<file path="config.mk">
export PLATFORM = asap7
export DESIGN_NAME = timing_param_sequencer
export DESIGN_NICKNAME = d
export VERILOG_FILES = /design/src/rtl/tlc_timing_pkg.sv /design/src/rtl/tick_gen.sv /design/src/rtl/timing_param_sequencer.sv
export SDC_FILE = /design/constraint.sdc
export NUM_CORES = 1
export LEC_CHECK = 0
export BUFFER_PORTS_ARGS = -buffer_cell BUFx2_ASAP7_75t_R
export CORE_ASPECT_RATIO = 1.75
export CORE_MARGIN = 1
export CORE_UTILIZATION = 50
export CORNER = TC
export DETAILED_ROUTE_END_ITERATION = 8
export PLACE_DENSITY = 0.73
export SYNTH_ARGS = -nofsm -noshare
export SYNTH_HDL_FRONTEND = slang
export SYNTH_SLANG_ARGS = --single-unit
export TNS_END_PERCENT = 10
</file>
<file path="constraint.sdc">
# times in ps, capacitances in fF
create_clock -name clock -period 235 [get_ports clock]
set_clock_uncertainty 10 [all_clocks]
set_input_delay 35.25 -clock clock [delete_from_list [all_inputs] [get_ports clock]]
set_output_delay 35.25 -clock clock [all_outputs]
set_load 3 [all_outputs]
</file>
<file path="src/rtl/tlc_timing_pkg.sv">
// rtl/tlc_timing_pkg.sv - shared codes and defaults for the traffic light timing sequencer
package tlc_timing_pkg;

    typedef enum logic [1:0] {
        SEL_BASE = 2'b00,
        SEL_EXT  = 2'b01,
        SEL_YEL  = 2'b10,
        SEL_RSVD = 2'b11
    } param_sel_e;

    typedef enum logic [1:0] {
        INT_BASE   = 2'b00,
        INT_EXT    = 2'b01,
        INT_YEL    = 2'b10,
        INT_DOUBLE = 2'b11
    } interval_e;

    typedef enum logic {
        ST_IDLE  = 1'b0,
        ST_COUNT = 1'b1
    } timer_state_e;

    localparam int DEF_CLK_DIV = 4;
    localparam int DEF_VAL_W   = 4;
    localparam int DEF_T_BASE  = 6;
    localparam int DEF_T_EXT   = 3;
    localparam int DEF_T_YEL   = 2;

endpackage

</file>
<file path="src/rtl/tick_gen.sv">
// rtl/tick_gen.sv - free-running seconds divider with synchronous clear and registered tick
module tick_gen #(
    parameter int CLK_DIV = 4
) (
    input  logic clk_i,
    input  logic rst_ni,
    input  logic clear_i,
    output logic wrap_o,
    output logic tick_o
);

    localparam int DW = (CLK_DIV > 1) ? $clog2(CLK_DIV) : 1;

    logic [DW-1:0] div_q, div_d;
    logic          tick_q, tick_d;

    // wrap_o is the combinational "this edge ends a second"; tick_o is the same event, registered
    assign wrap_o = (div_q == DW'(CLK_DIV - 1));
    assign tick_o = tick_q;

    always_comb begin
        div_d  = wrap_o ? '0 : div_q + DW'(1);
        tick_d = wrap_o;
        if (clear_i) begin
            div_d  = '0;
            tick_d = 1'b0;
        end
    end

    always_ff @(posedge clk_i or negedge rst_ni) begin
        if (!rst_ni) begin
            div_q  <= '0;
            tick_q <= 1'b0;
        end else begin
            div_q  <= div_d;
            tick_q <= tick_d;
        end
    end

endmodule

</file>
<file path="src/rtl/timing_param_sequencer.sv">
// rtl/timing_param_sequencer.sv - programmable timing parameters and interval timer for the traffic controller
module timing_param_sequencer
    import tlc_timing_pkg::*;
#(
    parameter int CLK_DIV    = DEF_CLK_DIV,
    parameter int VAL_W      = DEF_VAL_W,
    parameter int T_BASE_DEF = DEF_T_BASE,
    parameter int T_EXT_DEF  = DEF_T_EXT,
    parameter int T_YEL_DEF  = DEF_T_YEL
) (
    input  logic             clock,
    input  logic             reset,
    input  logic             reprogram,
    input  logic [1:0]       time_param_selector,
    input  logic [VAL_W-1:0] time_value,
    input  logic             start_timer,
    input  logic [1:0]       interval_sel,
    output logic             expired,
    output logic             enable_tick,
    output logic             busy,
    output logic [VAL_W:0]   remaining,
    output logic             reprog_ack,
    output logic             fsm_restart
);

    timer_state_e     state_q, state_d;
    logic [VAL_W-1:0] t_base_q, t_base_d, t_ext_q, t_ext_d, t_yel_q, t_yel_d;
    logic [VAL_W:0]   remaining_q, remaining_d, n_sel;
    logic             expired_q, expired_d, ack_q, ack_d, restart_q, restart_d;
    logic             wrap, tick_clear, write_ok;
    logic [VAL_W-1:0] wr_val;

    tick_gen #(.CLK_DIV(CLK_DIV)) u_tick_gen (
        .clk_i   (clock),
        .rst_ni  (reset),
        .clear_i (tick_clear),
        .wrap_o  (wrap),
        .tick_o  (enable_tick)
    );

    assign write_ok = reprogram && (time_param_selector != SEL_RSVD);
    // A zero interval would never expire, so it is stored as one second
    assign wr_val   = (time_value == '0) ? VAL_W'(1) : time_value;

    always_comb begin
        case (interval_sel)
            INT_BASE: n_sel = {1'b0, t_base_q};
            INT_EXT:  n_sel = {1'b0, t_ext_q};
            INT_YEL:  n_sel = {1'b0, t_yel_q};
            default:  n_sel = {t_base_q, 1'b0};
        endcase
    end

    always_comb begin
        state_d     = state_q;
        remaining_d = remaining_q;
        expired_d   = 1'b0;
        ack_d       = 1'b0;
        restart_d   = 1'b0;
        tick_clear  = 1'b0;
        t_base_d    = t_base_q;
        t_ext_d     = t_ext_q;
        t_yel_d     = t_yel_q;
        // Priority: valid write aborts everything, then (re)start, then the running count
        if (write_ok) begin
            case (time_param_selector)
                SEL_BASE: t_base_d = wr_val;
                SEL_EXT:  t_ext_d  = wr_val;
                default:  t_yel_d  = wr_val;
            endcase
            ack_d       = 1'b1;
            restart_d   = 1'b1;
            state_d     = ST_IDLE;
            remaining_d = '0;
        end else if (start_timer) begin
            state_d     = ST_COUNT;
            remaining_d = n_sel;
            tick_clear  = 1'b1;
        end else if (state_q == ST_COUNT && wrap) begin
            if (remaining_q == (VAL_W+1)'(1)) begin
                state_d     = ST_IDLE;
                remaining_d = '0;
                expired_d   = 1'b1;
            end else begin
                remaining_d = remaining_q - (VAL_W+1)'(1);
            end
        end
    end

    always_ff @(posedge clock or negedge reset) begin
        if (!reset) begin
            state_q     <= ST_IDLE;
            remaining_q <= '0;
            expired_q   <= 1'b0;
            ack_q       <= 1'b0;
            restart_q   <= 1'b0;
            t_base_q    <= VAL_W'(T_BASE_DEF);
            t_ext_q     <= VAL_W'(T_EXT_DEF);
            t_yel_q     <= VAL_W'(T_YEL_DEF);
        end else begin
            state_q     <= state_d;
            remaining_q <= remaining_d;
            expired_q   <= expired_d;
            ack_q       <= ack_d;
            restart_q   <= restart_d;
            t_base_q    <= t_base_d;
            t_ext_q     <= t_ext_d;
            t_yel_q     <= t_yel_d;
        end
    end

    assign busy        = (state_q == ST_COUNT);
    assign remaining   = remaining_q;
    assign expired     = expired_q;
    assign reprog_ack  = ack_q;
    assign fsm_restart = restart_q;

endmodule

</file>
==> results of run 1 <==
==> logic make-up (layout without fill, tap and decap cells) <==
| family | count (synthesis) | in the layout |
|---|---|---|
| AND/OR/NAND/NOR | 39 | 39 |
| AO/OA/AOI/OAI | 39 | 39 |
| XOR/XNOR | 2 | 2 |
| flip-flops | 23 | 23 |
| other | 1 | 23 |
| buffers and inverters | 29 | 56 |
==> metrics by stage <==
stage | area (um2) | util | power, mW | setup slack [ps] | hold slack (ps)
6_report | 23.2 | 0.645 | 0.268 | 7.67 | -0.571
5_1_grt | 23.2 | 0.645 | 0.276 | 4.40 | 0.320
4_1_cts | 23.1 | 0.643 | 0.267 | 7.87 | 1.36
3_5_place_dp | 22.6 | 0.629 | 0.219 | 12.2 | 44.9
3_3_place_gp | 22.6 | 0.629 | 0.218 | 17.3 | 44.7
2_1_floorplan | 19.8 | - | 0.199 | 20.1 | -1.42
==> Yosys cell counts (2+ instances only) <==
master	count	area, um2
NOR2x1	3	0.262
NAND2x1	11	0.962
AOI21x1	2	0.233
INVx1	24	1.05
OR3x1	4	0.350
DFFASRHQNx1	23	8.72
OA21x2	15	1.53
AO21x1	10	0.875
BUFx2	2	0.146
OR4x1	2	0.204
OA211x2	9	1.05
AND4x1	9	0.919
AND3x1	6	0.525
==> cell usage in the layout (no fill, tap or decap), drive strengths merged <==
master | synthesis | layout
AND2 | 1 | 1
AND3 | 6 | 6
AND4 | 9 | 9
AO21 | 10 | 10
AOI21 | 2 | 2
AOI211 | 1 | 1
BUF | 4 | 31
DFFASRHQN | 23 | 23
INV | 25 | 25
NAND2 | 11 | 11
NAND3 | 1 | 1
NOR2 | 3 | 3
NOR3 | 2 | 2
OA21 | 15 | 15
OA211 | 9 | 9
OA22 | 1 | 1
OAI21 | 1 | 1
OR3 | 4 | 4
OR4 | 2 | 2
TIEHI | 1 | 23
XNOR2 | 1 | 1
XOR2 | 1 | 1
==> metal layers <==
metal | vias up | GRT usage
M7 | - | 0
M6 | 0 | 0
M5 | 0 | 0.0264
M4 | 13 | 0.0206
M3 | 48 | 0.155
M2 | 748 | 0.107
M1 | 527 | -
==> worst min path at each step <==
stage | startpoint | to
2_1_floorplan | reset | t_base_q[1]
3_5_place_dp | reset | remaining[1]
4_1_cts | reset | remaining[1]
6_report | reset | remaining[1]
3_3_place_gp | reset | remaining[2]
5_1_grt | reset | remaining[1]
==> report_power, final <==
| part | leakage, nW | total (mW) | switching (mW) | internal [mW] |
|---|---|---|---|---|
| sequential | 3.88 | 0.128 | 0.0165 | 0.112 |
| combinational | 9.83 | 0.0892 | 0.0444 | 0.0448 |
| clock | 0.273 | 0.0503 | 0.0329 | 0.0174 |
==> sequential cells by signal (all words and copies together), names as in the netlist <==
register	count
busy	1
t_base_q	4
u_tick_gen.div_q	2
remaining	5
expired	1
u_tick_gen.tick_o	1
fsm_restart	1
t_ext_q	4
t_yel_q	4
==> worst reg2reg max path: cells and delay by family, from the launching register on <==
kind             cells  stage delay (ps)
flip-flops           1               85
AND/OR/NAND/NOR      2               76
AO/OA/AOI/OAI        2               45
==> what timing repair did <==
| action | in CTS | in global routing |
|---|---|---|
| resized for setup | 0 | 0 |
| hold endpoints to repair | 20 | 1 |
| hold buffers | 3 | 1 |
==> cell type report <==
class / count / area (um2)
well taps: 58 / 1.69
repair buffers: 27 / 2.00
inverters: 25 / 1.11
tie cells: 23 / 1.01
fillers: 197 / 12.8
multi-input cells: 80 / 8.37
clock buffers: 4 / 0.292
flip-flops and latches: 23 / 8.72
==> impl_metrics.tcl, run 1 <==
set metrics [dict create \
    power_leakage_nw 14.0 \
    path_delay_family "flip-flops" \
    start_util 0.523 \
    cts_sinks 23 \
    drt_first_pass_iters 2 \
    row_count 29 \
    placed_cells 232 \
    core-area_um2 35.9 \
    synthCells 133 \
    synthSimpleGateAreaFrac 0.209 \
    postCtsSetupBuffers 0 \
    startpoint_type "register" \
    synth_comb_area_leader "compound AO/OA/AOI/OAI gates" \
    worst_r2r_path_depth 4 \
    fmax_mhz 4400 \
    vias_per_cell 5.57 \
    drcViolationCount 0 \
    p_per_area_nw_per_um2 11500 \
    critPathMaxFanout 9 \
    ios 22 \
    tns_ps 0 \
    yosysSeqAreaShare 0.464 \
    path_buf_inv 0 \
    synth_area_um2 18.8 \
    hp-class "in2async" \
    path_depth 4 \
    clk_latency_ps 49 \
    violations "negative hold slack" \
    topRoutingLayerUsed "M5" \
    ys.flop_type "DFFASRHQNx1" \
    vias 1336 \
    rsz0062_at_grt "no" \
    ir_drop_mv 4.27 \
    cpMostUsedCell "OA21x2" \
    routabilityCongestion 0.525 \
    max_cap_viol_count 0 \
    r2r_start "u_tick_gen.div_q[1]" \
    routedWlPerCell_um 1.41 \
    avgSynthCellArea_um2 0.141 \
    gr-total-overflow 0 \
    r2r_setup_slack_ps 8 \
    ys_ff_latch 23 \
    wl_m4_um 22 \
    fp.dieArea_um2 67.1 \
    cts_tree "done" \
    startpoint "u_tick_gen.div_q[1]" \
    fin_hold_ws_ps -0.571 \
    status "complete, but fails checks" \
    m3_length_um 204 \
    fin_nets 195 \
    grt_pass1_wl_um 544 \
    synth-compound-area-share 0.220 \
    grt_max_degree 24 \
    cts_buffer_depth 2 \
    path_clk_slew_ps 39 \
    drt_iter0_drc 29 \
    drive_above_1_share 0.335 \
    dpl.hpwl_um 280 \
    num_antenna_cells 0 \
    cpMaxStageDelayCell "DFFASRHQNx1" \
    period_needed_ps 227 \
    synth_xor_xnor_area_share 0.0171 \
    crit_type "reg2reg" \
    io_buffers 21 \
    crit_end "remaining[1]" \
    period_share 0.967 \
    htreeDepth 1 \
    fp.dieH_um 10.1 \
    slew_headroom 0.665 \
    area_growth_pct 23.3 \
    totalWireLength_um 339 \
    r2r_end "remaining[1]" \
    tightest_slew_ps 107 \
    finalSetupViolCount 0 \
    worstSetupEndpointType "register" \
    hold_violations 3 \
    ys_warn_count 1 \
    cts_buffers 3 \
    ant_nets 0 \
    worstPathRequired_ps 259 \
    crit_arrival_ps 252 \
    yosysUniqueCellTypes 26 \
    slowest_delay_ps 85 \
    root_buffer "BUFx2" \
    stdcell_count 240 \
    grt_pass1_vias 1301 \
    grt_usage 0.0645 \
    die_w_um 6.63 \
    drt-m2-wl_um 103 \
    ys_async_sr_fraction 1.00 \
    slew_violations 0 \
    yosys.area_share.adder 0 \
    path_cells "NOR3x2, AND3x1, OA21x2, OA21x2" \
]
Note: power is estimated with default switching activity, not from simulation.
==> run 2: changes to the inputs <==
CORE_UTILIZATION = 40   (was 50)
PLACE_DENSITY = default   (was 0.73)
==> run 2 against run 1 <==
  * Combinational power about the same
  * Worst hold slack improved by 8.1 ps
  * The flow now finishes without violations
  * Die area rose by 18%
  * Worst setup slack better by 0.65 ps
  * Utilization shrank 13 points
  * Final area increased by 1.3%
  * Non-clock buffer count grew 1
  * Register-to-register slack is essentially flat
  * Global-route usage decreased by 0.80 points
  * Critical endpoint unchanged
  * Flip-flop and latch count is the same
  * Final cell count grew 3.8%
==> impl_metrics.tcl, run 2 (synthesized netlist as in run 1, its figures left out) <==
set metrics [dict create \
    placed_cells 240 \
    cts_resized 0 \
    ant_nets 0 \
    tns_ps 0 \
    drt_iter0_drc 15 \
    status "finished clean" \
    postCtsSetupBuffers 0 \
    crit_arrival_ps 251 \
    root_buffer "BUFx2" \
    die_w_um 7.18 \
    stdcell_count 249 \
    num_antenna_cells 0 \
    slowest_delay_ps 85 \
    routabilityCongestion 0.524 \
    gr-total-overflow 0 \
    fin_hold_ws_ps 7.50 \
    fmax_mhz 4410 \
    power.net_switching_uw 93.9 \
    row_count 33 \
    path_delay_family "flip-flops" \
    power_frac_comb 0.332 \
    rsz0062_at_grt "no" \
    critPathMaxFanout 9 \
    cts_hold_buf 4 \
    pwr-share-seq 0.477 \
    grt_pass1_vias 1318 \
    fp.dieH_um 11.1 \
    clk_latency_ps 48 \
    drcViolationCount 0 \
    totalWireLength_um 343 \
    cts_buffers 3 \
    path_clk_slew_ps 36 \
    slew_headroom 0.660 \
    period_needed_ps 227 \
    power_leakage_nw 14.1 \
    busiest_layer "M3" \
    area_growth_pct 25.0 \
    fin_nets 196 \
    nFillCells 264 \
    tightest_slew_ps 109 \
    dpl.hpwl_um 277 \
    hold_violations 0 \
    drt_first_pass_iters 2 \
    fp.dieArea_um2 79.5 \
    grt_pass1_wl_um 575 \
    clockPowerShare 0.192 \
    slew_violations 0 \
    cts_buffer_depth 2 \
    worstPathRequired_ps 259 \
    largest_reg_flops 5 \
    postLayoutCoreUtil 0.514 \
    htreeDepth 1 \
    cts_tree "done" \
    ir_drop_mv 3.88 \
    ios 22 \
    period_share 0.965 \
    vias 1367 \
    worstSetupEndpointType "register" \
    path_cells "NOR3x2, AND3x1, OA21x2, OA21x2" \
    drive_above_1_share 0.339 \
    grt_max_degree 24 \
    grt_usage 0.0565 \
    start_util 0.411 \
    vias_per_cell 5.49 \
    grt.m4_usage 0.0192 \
    p_int_uw 174 \
    layout_commonest_cell "BUFx2" \
    crit_type "reg2reg" \
    core-area_um2 45.7 \
    io_buffers 21 \
    p_per_area_nw_per_um2 11400 \
    path_buf_inv 0 \
    layout_common_cells "30 x BUFx2, 24 x INVx1, 23 x DFFASRHQNx1, 23 x TIEHIx1, 15 x OA21x2" \
    cpMostUsedCell "OA21x2" \
    routedWlPerCell_um 1.38 \
    use_m2 0.0976 \
    startpoint_type "register" \
    cts_sinks 23 \
    cpMaxStageDelayCell "DFFASRHQNx1" \
    switching_share 0.350 \
    use_m3 0.137 \
    finalSetupViolCount 0 \
    max_cap_viol_count 0 \
    hp-class "in2reg" \
]
-- run 2: cell types whose count changed in the layout (fill, tap and decap cells not counted), sizes merged --
cell	change
BUF	+1
-- run 2: layer usage --
layer | part of all wire | vias to the layer above | wire length [um]
M1 | - | 529 | -
M2 | 0.31 | 776 | 105
M3 | 0.61 | 52 | 208
M4 | 0.064 | 10 | 22
M5 | 0.017 | 0 | 6
M6 | 0 | 0 | 0
M7 | 0 | - | 0
-- run 2: power by group through the flow --
stage / Clock, mW / Combinational, mW / Sequential, mW
global placement: 0 / 0.0872 / 0.131
finish: 0.0513 / 0.0889 / 0.128
floorplan: 0 / 0.0686 / 0.130
global route: 0.0561 / 0.0942 / 0.129
CTS: 0.0528 / 0.0892 / 0.128
detailed placement: 0 / 0.0876 / 0.131
-- run 2: through the flow --
step           area [um2]  power [mW]  worst slack [ps]
6_report             23.5       0.268              8.32
5_1_grt              23.5       0.279              2.22
4_1_cts              23.4       0.270              9.18
3_5_place_dp         22.8       0.219              14.2
3_3_place_gp         22.8       0.218              17.3
2_1_floorplan        19.8       0.199              20.1
-- run 2: worst paths after layout --
path	start	to	slack, ps	cells past startpoint
worst max-delay path	u_tick_gen.div_q[1]	remaining[1]	8	4
worst min-delay path	time_value[1]	t_ext_q[1]	7	3
worst max register to register	u_tick_gen.div_q[1]	remaining[1]	8	4
worst min register to register	u_tick_gen.div_q[1]	u_tick_gen.tick_o	59	1
max in group asynchronous	reset	t_ext_q[1]	139	3
min in group asynchronous	reset	remaining[1]	15	3
-- run 2: worst register-to-register path, delay by kind of cell (launching register included) --
family          cells  stage delay, ps
compound gates      2              45
flops               1              85
simple gates        2              74
-- run 2: cell type report --
class / count / area, um2 / area share
clock buffers: 4 / 0.292 / 0.0124
flip-flops and latches: 23 / 8.72 / 0.371
multi-input cells: 80 / 8.37 / 0.356
tie cells: 23 / 1.01 / 0.0428
inverters: 25 / 1.11 / 0.0472
repair buffers: 28 / 2.07 / 0.0881
well taps: 66 / 1.92 / 0.0819
